**config.mk**
```make
export PLATFORM = ihp-sg13g2
export DESIGN_NAME = fir_out_decimator_flat
export DESIGN_NICKNAME = d
export VERILOG_FILES = /design/src/rtl/fir_pkg.sv /design/src/rtl/fir_out_decimator_if.sv /design/src/rtl/fir_sample_fifo.sv /design/src/rtl/fir_out_decimator.sv /design/src/flat_wrapper.sv
export SDC_FILE = /design/constraint.sdc
export NUM_CORES = 1
export LEC_CHECK = 0
export BUFFER_PORTS_ARGS = -buffer_cell sg13g2_buf_2
export CELL_PAD_IN_SITES_DETAIL_PLACEMENT = 0
export CELL_PAD_IN_SITES_GLOBAL_PLACEMENT = 1
export CORE_UTILIZATION = 30
export CTS_BUF_LIST = sg13g2_buf_8
export CTS_CLUSTER_DIAMETER = 30
export DETAILED_ROUTE_END_ITERATION = 16
export PLACE_DENSITY = 0.55
export SYNTH_ARGS = -nofsm -noshare
export SYNTH_HDL_FRONTEND = slang
export SYNTH_SLANG_ARGS = --single-unit
```
**constraint.sdc**
```tcl
create_clock -name clk -period 1.9 [get_ports clk]
set_input_delay 0.19 -clock clk [delete_from_list [all_inputs] [get_ports clk]]
set_output_delay 0.19 -clock clk [all_outputs]
set_load 0.005 [all_outputs]
```
**src/rtl/fir_pkg.sv**
```systemverilog
// Shared widths, limits and sample types for the FIR output path.
package fir_pkg;
  localparam int FIR_OUT_W = 41;
  localparam int SAMPLE_W = 16;
  localparam int SAMPLE_MAX = 32767;
  localparam int SAMPLE_MIN = -32768;

  typedef logic signed [FIR_OUT_W-1:0] fir_acc_t;
  typedef logic signed [SAMPLE_W-1:0] sample_t;
endpackage

```
**src/rtl/fir_out_decimator_if.sv**
```systemverilog
// Input stream and output valid/ready handshake of the decimator.
interface fir_out_decimator_if #(
  parameter int IN_W = fir_pkg::FIR_OUT_W,
  parameter int OUT_W = fir_pkg::SAMPLE_W
);
  logic                    in_valid;
  logic signed [IN_W-1:0]  in_data;
  logic                    out_valid;
  logic                    out_ready;
  logic signed [OUT_W-1:0] out_data;

  modport master (
    output in_valid, in_data, out_ready,
    input  out_valid, out_data
  );

  modport slave (
    input  in_valid, in_data, out_ready,
    output out_valid, out_data
  );
endinterface

```
**src/rtl/fir_sample_fifo.sv**
```systemverilog
// Synchronous first-word-fall-through FIFO; push while full is
// accepted only when a pop happens in the same cycle.
module fir_sample_fifo #(
  parameter int WIDTH = 16,
  parameter int DEPTH = 4
) (
  input  logic                   clk,
  input  logic                   rst_n,
  input  logic                   push,
  input  logic [WIDTH-1:0]       wdata,
  input  logic                   pop,
  output logic [WIDTH-1:0]       rdata,
  output logic                   full,
  output logic                   empty,
  output logic [$clog2(DEPTH):0] count
);
  localparam int AW = $clog2(DEPTH);

  logic [WIDTH-1:0] mem_q [DEPTH];
  logic [WIDTH-1:0] mem_d [DEPTH];
  logic [AW-1:0]    wr_q, wr_d;
  logic [AW-1:0]    rd_q, rd_d;
  logic [AW:0]      cnt_q, cnt_d;
  logic             do_push, do_pop;

  assign empty = (cnt_q == '0);
  assign full  = (cnt_q == (AW+1)'(DEPTH));
  assign count = cnt_q;
  assign rdata = mem_q[rd_q];

  always_comb begin
    do_pop  = pop && !empty;
    do_push = push && (!full || do_pop);
    mem_d   = mem_q;
    wr_d    = wr_q;
    rd_d    = rd_q;
    if (do_push) begin
      mem_d[wr_q] = wdata;
      wr_d        = wr_q + AW'(1);
    end
    if (do_pop) begin
      rd_d = rd_q + AW'(1);
    end
    cnt_d = cnt_q + (AW+1)'(do_push)
                  - (AW+1)'(do_pop);
  end

  always_ff @(posedge clk) begin
    if (!rst_n) begin
      mem_q <= '{default: '0};
      wr_q  <= '0;
      rd_q  <= '0;
      cnt_q <= '0;
    end else begin
      mem_q <= mem_d;
      wr_q  <= wr_d;
      rd_q  <= rd_d;
      cnt_q <= cnt_d;
    end
  end
endmodule

```
**src/rtl/fir_out_decimator.sv**
```systemverilog
// Rounds the full-precision FIR output to a saturated sample,
// decimates it and buffers it behind a valid/ready handshake.
module fir_out_decimator
  import fir_pkg::*;
#(
  parameter int IN_W       = FIR_OUT_W,
  parameter int OUT_W      = SAMPLE_W,
  parameter int SHIFT      = 15,
  parameter int DECIM      = 4,
  parameter int FIFO_DEPTH = 4
) (
  input  logic                clk,
  input  logic                rst_n,
  fir_out_decimator_if.slave  io,
  output logic                sat_flag,
  output logic                drop_flag,
  output logic [7:0]          drop_cnt
);
  localparam int SW    = IN_W + 1;
  localparam int CNT_W = (DECIM > 1) ? $clog2(DECIM) : 1;
  localparam int AW    = $clog2(FIFO_DEPTH);

  localparam logic signed [SW-1:0] HALF =
    SW'(1) <<< (SHIFT - 1);
  localparam logic signed [SW-1:0] MAXV =
    SW'((2 ** (OUT_W - 1)) - 1);
  localparam logic signed [SW-1:0] MINV =
    -(SW'(2 ** (OUT_W - 1)));

  logic [CNT_W-1:0]        dec_cnt_q, dec_cnt_d;
  logic                    p_valid_q, p_valid_d;
  logic signed [OUT_W-1:0] p_data_q, p_data_d;
  logic                    sat_flag_q, sat_flag_d;
  logic                    drop_flag_q, drop_flag_d;
  logic [7:0]              drop_cnt_q, drop_cnt_d;

  logic signed [SW-1:0]    ext, sum, r;
  logic                    keep, clamp_hi, clamp_lo;
  logic signed [OUT_W-1:0] sat_val;
  logic                    drop, out_valid, pop;

  logic [OUT_W-1:0]        fifo_rdata;
  logic                    fifo_full, fifo_empty;
  logic [AW:0]             fifo_cnt;

  assign out_valid    = (fifo_cnt != '0);
  assign pop          = out_valid && io.out_ready;
  assign io.out_valid = out_valid;
  assign io.out_data  = fifo_empty ? '0 : fifo_rdata;
  assign sat_flag     = sat_flag_q;
  assign drop_flag    = drop_flag_q;
  assign drop_cnt     = drop_cnt_q;

  // Extra headroom bit keeps the rounding add from wrapping.
  always_comb begin
    ext      = SW'(io.in_data);
    sum      = ext + HALF;
    r        = sum >>> SHIFT;
    clamp_hi = (r > MAXV);
    clamp_lo = (r < MINV);
    sat_val  = r[OUT_W-1:0];
    if (clamp_hi) sat_val = MAXV[OUT_W-1:0];
    if (clamp_lo) sat_val = MINV[OUT_W-1:0];
  end

  always_comb begin
    keep      = io.in_valid && (dec_cnt_q == '0);
    dec_cnt_d = dec_cnt_q;
    if (io.in_valid) begin
      dec_cnt_d = (dec_cnt_q == CNT_W'(DECIM - 1))
                ? '0 : dec_cnt_q + CNT_W'(1);
    end
    p_valid_d  = keep;
    p_data_d   = keep ? sat_val : p_data_q;
    sat_flag_d = sat_flag_q |
                 (keep & (clamp_hi | clamp_lo));
    drop        = p_valid_q && fifo_full && !pop;
    drop_flag_d = drop_flag_q | drop;
    drop_cnt_d  = drop_cnt_q;
    if (drop && drop_cnt_q != 8'hFF) begin
      drop_cnt_d = drop_cnt_q + 8'd1;
    end
  end

  always_ff @(posedge clk) begin
    if (!rst_n) begin
      dec_cnt_q   <= '0;
      p_valid_q   <= 1'b0;
      p_data_q    <= '0;
      sat_flag_q  <= 1'b0;
      drop_flag_q <= 1'b0;
      drop_cnt_q  <= '0;
    end else begin
      dec_cnt_q   <= dec_cnt_d;
      p_valid_q   <= p_valid_d;
      p_data_q    <= p_data_d;
      sat_flag_q  <= sat_flag_d;
      drop_flag_q <= drop_flag_d;
      drop_cnt_q  <= drop_cnt_d;
    end
  end

  fir_sample_fifo #(
    .WIDTH (OUT_W),
    .DEPTH (FIFO_DEPTH)
  ) u_fifo (
    .clk   (clk),
    .rst_n (rst_n),
    .push  (p_valid_q),
    .wdata (p_data_q),
    .pop   (pop),
    .rdata (fifo_rdata),
    .full  (fifo_full),
    .empty (fifo_empty),
    .count (fifo_cnt)
  );
endmodule

```
**src/flat_wrapper.sv**
```systemverilog
// flat-port wrapper written by rule: the top's interface ports become plain ports
module fir_out_decimator_flat import fir_pkg::*;
#(
  parameter int IN_W       = FIR_OUT_W,
  parameter int OUT_W      = SAMPLE_W,
  parameter int SHIFT      = 15,
  parameter int DECIM      = 4,
  parameter int FIFO_DEPTH = 4
)
  (clk, rst_n, sat_flag, drop_flag, drop_cnt, io_in_valid, io_in_data, io_out_ready, io_out_valid, io_out_data);
  fir_out_decimator_if #(.IN_W(IN_W), .OUT_W(OUT_W)) io_i ();
  input  logic clk;
  input  logic rst_n;
  output logic sat_flag;
  output logic drop_flag;
  output logic [7:0] drop_cnt;
  input wire logic [$bits(io_i.in_valid)-1:0] io_in_valid;
  input wire logic [$bits(io_i.in_data)-1:0] io_in_data;
  input wire logic [$bits(io_i.out_ready)-1:0] io_out_ready;
  output wire logic [$bits(io_i.out_valid)-1:0] io_out_valid;
  output wire logic [$bits(io_i.out_data)-1:0] io_out_data;
  assign io_i.in_valid = io_in_valid;
  assign io_i.in_data = io_in_data;
  assign io_i.out_ready = io_out_ready;
  assign io_out_valid = io_i.out_valid;
  assign io_out_data = io_i.out_data;
  fir_out_decimator #(.IN_W(IN_W), .OUT_W(OUT_W), .SHIFT(SHIFT), .DECIM(DECIM), .FIFO_DEPTH(FIFO_DEPTH)) u_core (.clk(clk), .rst_n(rst_n), .io(io_i), .sat_flag(sat_flag), .drop_flag(drop_flag), .drop_cnt(drop_cnt));
endmodule
```
==> impl_metrics.env, run 1 <==
export IMPL_htree_levels=4
export IMPL_route_detailed_drc=0
export IMPL_power_total_mw=4.378
export IMPL_taps=0
export IMPL_yosysWarningCount=1
export IMPL_hold_viol=0
export IMPL_die_h_um=214.2
export IMPL_ir_drop_mv=2.331
export IMPL_area_growth_pct=16.75
export IMPL_synth_common_cells="dfrbpq_1 (100), a21oi_1 (69), nor2_1 (66)"
export IMPL_grt_max_degree=17
export IMPL_ioPinCount=72
export IMPL_grt_ovfl_total=0
export IMPL_place_inst=718
export IMPL_yosysSeqAreaShare_pct=50.88
export IMPL_finalCriticalPeriod_ns=1.583
export IMPL_vias=4069
export IMPL_final_util_pct=35.44
export IMPL_cp_required_ns=1.71
export IMPL_p_int_mw=3.667
export IMPL_switching_power_mw=0.7098
export IMPL_syn_area_per_cell_um2=17.29
export IMPL_r2r_start="u_core.u_fifo.count[1]"
export IMPL_clock_skew_ns=0.002678
export IMPL_crit_chain="buf_1 -> mux4_1 -> nor2b_1 -> buf_2"
export IMPL_finalSetupViolations=0
export IMPL_detail_route_iter0_violations=127
export IMPL_start_util_pct=30.35
export IMPL_grt_pass1_vias=4356
export IMPL_outcome="complete, but fails checks"
export IMPL_leakagePower_nw=1306
export IMPL_layout_setup_ws_ns=0.3173
export IMPL_dp_slack_ns=0.3835
export IMPL_wl_per_cell_um=23.88
export IMPL_hpwlAfterDp_mm=14.10
export IMPL_ys_types=33
export IMPL_insertedDiodeCount=0
export IMPL_start_kind="flip-flop"
export IMPL_die_x_um=214.2
export IMPL_rsz0062_at_grt="false"
export IMPL_crit_fanout=8
export IMPL_tns_ns=0
export IMPL_gp_congestion=0.5349
export IMPL_yosys_area_top_type="dfrbpq_1"
export IMPL_end_kind="output pin"
export IMPL_swShare_pct=16.21
export IMPL_netlist_instances=557
export IMPL_synthesis_area_mm2=0.009629
export IMPL_cpPeakStageDelay_ns=0.40
export IMPL_sequentialPowerShare_pct=66.9
export IMPL_cts_buffer_depth=2
export IMPL_cp_top_family="buffers and inverters"
export IMPL_period_share_pct=83.30
export IMPL_numClockSinks=100
export IMPL_rows=47
export IMPL_p_per_area_mw_per_mm2=389.5
export IMPL_grt_pass1_wl_mm=28.40
export IMPL_track_usage_pct=5.479
export IMPL_fin_hold_ws_ns=0.1607
export IMPL_clk_latency_ns=0.24
export IMPL_slowest_stage="buf_1"
export IMPL_fin_cells=747
export IMPL_hold_buffers=0
export IMPL_cp_buffers_inverters=2
export IMPL_die_area_mm2=0.04586
export IMPL_synth_top_area_share_pct=50.88
export IMPL_slew_headroom_pct=80.47
export IMPL_drtAntennaViolNets=0
export IMPL_violations="max-fanout violations"
export IMPL_holdCritStartpoint="io_in_valid"
export IMPL_clk_pin_slew_ns=0.03
export IMPL_nNetsFinal=782
export IMPL_tightest_slew_ns=0.4897
export IMPL_p_comb_share_pct=5.3
export IMPL_synthTopCellsByArea="dfrbpq_1 (51%), a21oi_1 (6.5%), mux4_1 (6.3%)"
export IMPL_drive_gt1_share_pct=11.65
export IMPL_place_area_mm2=0.01078
export IMPL_synth_most_common_cell="dfrbpq_1"
export IMPL_postCtsSetupRepairBufs=0
export IMPL_arrival_ns=1.39
export IMPL_drv_cap=0
export IMPL_via_per_inst=5.447
export IMPL_startpoint="u_core.u_fifo.rd_q[1]"
export IMPL_postCtsResizedCells=0
export IMPL_crit_type="reg -> out"
export IMPL_cts_root_buf="buf_8"
export IMPL_antenna_found_initial=0
export IMPL_ys_flop_type="dfrbpq_1"
export IMPL_synth_seq_cells=100
export IMPL_fmax_mhz=631.8
export IMPL_cts_inserted_buffers=17
export IMPL_wirelength_mm=17.84
export IMPL_hold_path_class="in -> reg"
export IMPL_stdcell_area_mm2=0.01124
export IMPL_drv_slew=0
export IMPL_cts_tree="built"
export IMPL_dr_pass1_iters=4
export IMPL_drv_fanout=1
export IMPL_core_area_mm2=0.03172
export IMPL_pwr_share_clk_pct=27.8
export IMPL_io_buffers=57
placed cells by master (no fill, tap or decap):
master | Yosys | layout
nand3b_1 | 2 | 2
tiehi | 1 | 100
o21ai_1 | 38 | 38
nor3_1 | 7 | 7
buf_2 | 13 | 62
mux4_1 | 16 | 16
a21oi_1 | 69 | 69
xor2_1 | 8 | 8
nor3_2 | 4 | 4
nand4_1 | 9 | 9
nor4_2 | 1 | 1
and2_1 | 21 | 21
and3_1 | 2 | 2
nor4_1 | 2 | 2
dfrbpq_1 | 100 | 100
buf_1 | 17 | 39
and4_1 | 2 | 2
mux2_1 | 12 | 12
a22oi_1 | 2 | 2
or3_1 | 1 | 1
nor2_1 | 66 | 66
or2_1 | 15 | 15
a21oi_2 | 2 | 2
nor2b_2 | 1 | 1
buf_8 | 5 | 17
nand3_1 | 15 | 15
nand2_1 | 45 | 45
a21o_1 | 1 | 1
inv_1 | 24 | 36
nand2b_1 | 19 | 19
nor2b_1 | 18 | 18
xnor2_1 | 15 | 15
routing by layer:
metal   GRT usage [%]  routed length, um  up-vias
Metal2          12.71               9148     1778
Metal4              0                143        2
Metal1              -                  -     2249
Metal5              0                  4        -
Metal3          9.488               8540       40
layout make-up:
| cell class | count | area (um^2) |
|---|---|---|
| fillers | 2130 | 20480 |
| flip-flops and latches | 100 | 4899 |
| multi-input cells | 393 | 4175 |
| repair buffers | 101 | 845.5 |
| tie cells | 100 | 725.8 |
| clock buffers | 17 | 401.0 |
| inverters | 24 | 130.6 |
| clock inverters | 12 | 65.32 |
power groups by stage:
stage	Clock (mW)	Combinational, mW	Sequential (mW)
CTS	1.25	0.237	2.93
detailed placement	0	0.236	2.96
floorplan	0	0.168	2.95
finish	1.22	0.234	2.93
global route	1.33	0.268	2.93
global placement	0	0.233	2.96
state kept, by name, summed over array words and instances (netlist names):
signal / count
u_core.drop_flag: 1
u_core.drop_cnt: 8
u_core.p_valid_q: 1
u_core.sat_flag: 1
u_core.dec_cnt_q: 2
u_core.u_fifo.count: 3
u_core.u_fifo.wr_q: 2
u_core.u_fifo.rd_q: 2
u_core.p_data_q: 16
u_core.u_fifo.mem_q: 64
kinds of logic after synthesis:
logic type                after synthesis  share of synthesized area, %
other                                   1                       0.07537
muxes                                  28                         8.592
xor gates and xnor gates               23                         3.467
buffers and inverters                  63                         5.691
DFF                                   100                         50.88
and+or+nand+nor                       230                         20.56
AOI/OAI and AO/OA                     112                         10.74
worst paths after layout:
check                                               end  slack (ns)  cells past startpoint
worst max-delay path                     io_out_data[6]        0.32                      4
worst max register to register   u_core.u_fifo.mem_q[7]        0.38                      6
worst min-delay path                u_core.dec_cnt_q[0]        0.16                      3
worst min register to register  u_core.u_fifo.mem_q[51]        0.29                      2
worst register-to-register path: cells and delay by family, from the launching register on:
family                 cells  stage delay, ns
buffers and inverters      1            0.24
flip-flops                 1            0.27
multiplexers               1            0.17
AND/OR/NAND/NOR            4            0.73
Power figures use the tool's default switching activity.
==> run 2, diff against run 1 <==
- clock period: 1.9 -> 1.6 ns (I/O delays scaled with it)
==> run 2 against run 1 <==
The flow still finishes with violations (max-fanout violations). Wire length rose by 1.1%. Final area is 0.84% higher. Critical path depth unchanged. Cell count increased by 0.94%. Setup slack worse by 0.17 ns. Sequential cell count is the same. Core utilization grew 0.30 points. Sequential share of layout area decreased by 0.36 points. Global-route usage barely moved. Combinational power is 22% higher. Register-to-register slack got worse by 0.15 ns.
==> impl_metrics.env, run 2 (synthesized netlist as in run 1, its figures left out) <==
export IMPL_outcome="complete, but fails checks"
export IMPL_violations="max-fanout violations"
export IMPL_drv_cap=0
export IMPL_core_area_mm2=0.03172
export IMPL_crit_type="reg -> out"
export IMPL_metal3WireLength_mm=8.522
export IMPL_route_detailed_drc=0
export IMPL_rows=47
export IMPL_clk_latency_ns=0.23
export IMPL_area_growth_pct=17.73
export IMPL_tns_ns=0
export IMPL_grt_ovfl_total=0
export IMPL_finalSetupViolations=0
export IMPL_place_area_mm2=0.01085
export IMPL_place_inst=723
export IMPL_start_util_pct=30.35
export IMPL_grt_pass1_wl_mm=28.74
export IMPL_hold_path_class="in -> reg"
export IMPL_cts_tree="built"
export IMPL_final_cell_mix="dfrbpq_1 (100), tiehi (100), a21oi_1 (69), nor2_1 (66), buf_2 (65)"
export IMPL_numClockSinks=100
export IMPL_startpoint="u_core.u_fifo.rd_q[1]"
export IMPL_postCtsResizedCells=0
export IMPL_crit_path_end="io_out_data[6]"
export IMPL_taps=0
export IMPL_dr_pass1_iters=4
export IMPL_fmax_mhz=687.4
export IMPL_rsz0062_at_grt="false"
export IMPL_detail_route_iter0_violations=126
export IMPL_gp_congestion=0.5350
export IMPL_holdCritStartpoint="io_in_valid"
export IMPL_hold_viol=0
export IMPL_fillers=2069
export IMPL_hpwlAfterDp_mm=14.26
export IMPL_crit_fanout=8
export IMPL_r2r_cells=8
export IMPL_via_per_inst=5.405
export IMPL_end_kind="output pin"
export IMPL_clock_skew_ns=0.002902
export IMPL_insertedDiodeCount=0
export IMPL_drtAntennaViolNets=0
export IMPL_stdcell_area_mm2=0.01134
export IMPL_drv_slew=0
export IMPL_io_buffers=57
export IMPL_antenna_found_initial=0
export IMPL_grt_max_degree=17
export IMPL_largest_register="u_core.u_fifo.mem_q"
export IMPL_track_usage_pct=5.507
export IMPL_drive_gt1_share_pct=12.47
export IMPL_nNetsFinal=789
export IMPL_wl_per_cell_um=23.92
export IMPL_cts_inserted_buffers=17
export IMPL_wirelength_mm=18.04
export IMPL_vias=4075
export IMPL_start_kind="flip-flop"
export IMPL_tightest_slew_ns=0.3427
export IMPL_drv_fanout=1
export IMPL_cts_buffer_depth=2
export IMPL_grt_pass1_vias=4360
export IMPL_period_share_pct=90.92
export IMPL_largest_register_ffs=64
export IMPL_fin_cells=754
export IMPL_clk_pin_slew_ns=0.03
export IMPL_cts_root_buf="buf_8"
export IMPL_rrSetupSlack_ns=0.23
export IMPL_leakagePower_nw=1309
export IMPL_arrival_ns=1.29
export IMPL_cp_required_ns=1.44
export IMPL_slew_headroom_pct=86.33
export IMPL_p_per_area_mw_per_mm2=458.3
export IMPL_ir_drop_mv=5.992
export IMPL_ioPinCount=72
export IMPL_r2r_end="u_core.u_fifo.mem_q[11]"
export IMPL_r2r_start="u_core.u_fifo.count[1]"
export IMPL_finalCriticalPeriod_ns=1.455
export IMPL_metal4_length_um=42
export IMPL_htree_levels=4
export IMPL_final_util_pct=35.74
export IMPL_die_x_um=214.2
export IMPL_die_area_mm2=0.04586
export IMPL_die_h_um=214.2
export IMPL_wl_metal2_mm=9.463
run 2: cell types whose count changed in the layout (fill, tap and decap cells not counted):
cell / before / now
buf_4: 0 / 3
buf_2: 62 / 65
buf_8: 17 / 18
run 2: cell type report:
| cell class | count | area (um^2) | area share [%] |
|---|---|---|---|
| Clock buffer | 17 | 401.0 | 3.537 |
| Sequential cell | 100 | 4899 | 43.21 |
| Inverter | 24 | 130.6 | 1.152 |
| Multi-Input combinational cell | 393 | 4175 | 36.83 |
| Timing Repair Buffer | 108 | 939.9 | 8.291 |
| Clock inverter | 12 | 65.32 | 0.5762 |
| Tie cell | 100 | 725.8 | 6.402 |
run 2: where the power goes:
| part | switching [mW] | total, mW | internal [mW] |
|---|---|---|---|
| combinational | 0.171 | 0.285 | 0.114 |
| sequential | 0.0289 | 3.48 | 3.45 |
| clock | 0.633 | 1.43 | 0.798 |
run 2: how the worst min path moves through the flow:
stage | to | slack [ns] | depth (start not counted)
2_1_floorplan | u_core.u_fifo.mem_q[60] | 0.27 | 2
3_3_place_gp | u_core.u_fifo.mem_q[49] | 0.28 | 2
3_5_place_dp | u_core.u_fifo.mem_q[49] | 0.28 | 2
4_1_cts | u_core.dec_cnt_q[0] | 0.09 | 3
5_1_grt | u_core.dec_cnt_q[0] | 0.10 | 3
6_report | u_core.dec_cnt_q[0] | 0.12 | 3
run 2: stage by stage:
| step | power (mW) | hold WS (ns) | setup slack [ns] |
|---|---|---|---|
| 3_5_place_dp | 3.803 | 0.2815 | 0.1691 |
| 4_1_cts | 5.255 | 0.09443 | 0.1019 |
| 2_1_floorplan | 3.700 | 0.2731 | 0.4948 |
| 3_3_place_gp | 3.797 | 0.2805 | 0.1969 |
| 6_report | 5.196 | 0.1248 | 0.1452 |
| 5_1_grt | 5.394 | 0.1049 | 0.03417 |
run 2: routing by layer:
layer   track usage [%]  up-vias  part of all wire (%)
Metal1                -     2266                     -
Metal2            13.03     1790                    52
Metal3            9.336       17                    47
Metal4                0        2                  0.23
Metal5                0        -                 0.044
run 2: worst max-delay path, cell delays in order, from the launching register on:
cell and delay, ns:
dfrbpq_1 0.33, buf_2 0.28, mux4_1 0.28, nor2b_1 0.08, buf_2 0.09
run 2: repair_timing:
item                       4_1_cts  5_1_grt
setup endpoints to repair        0        1
setup buffers                    0        2
hold buffers                     0        0
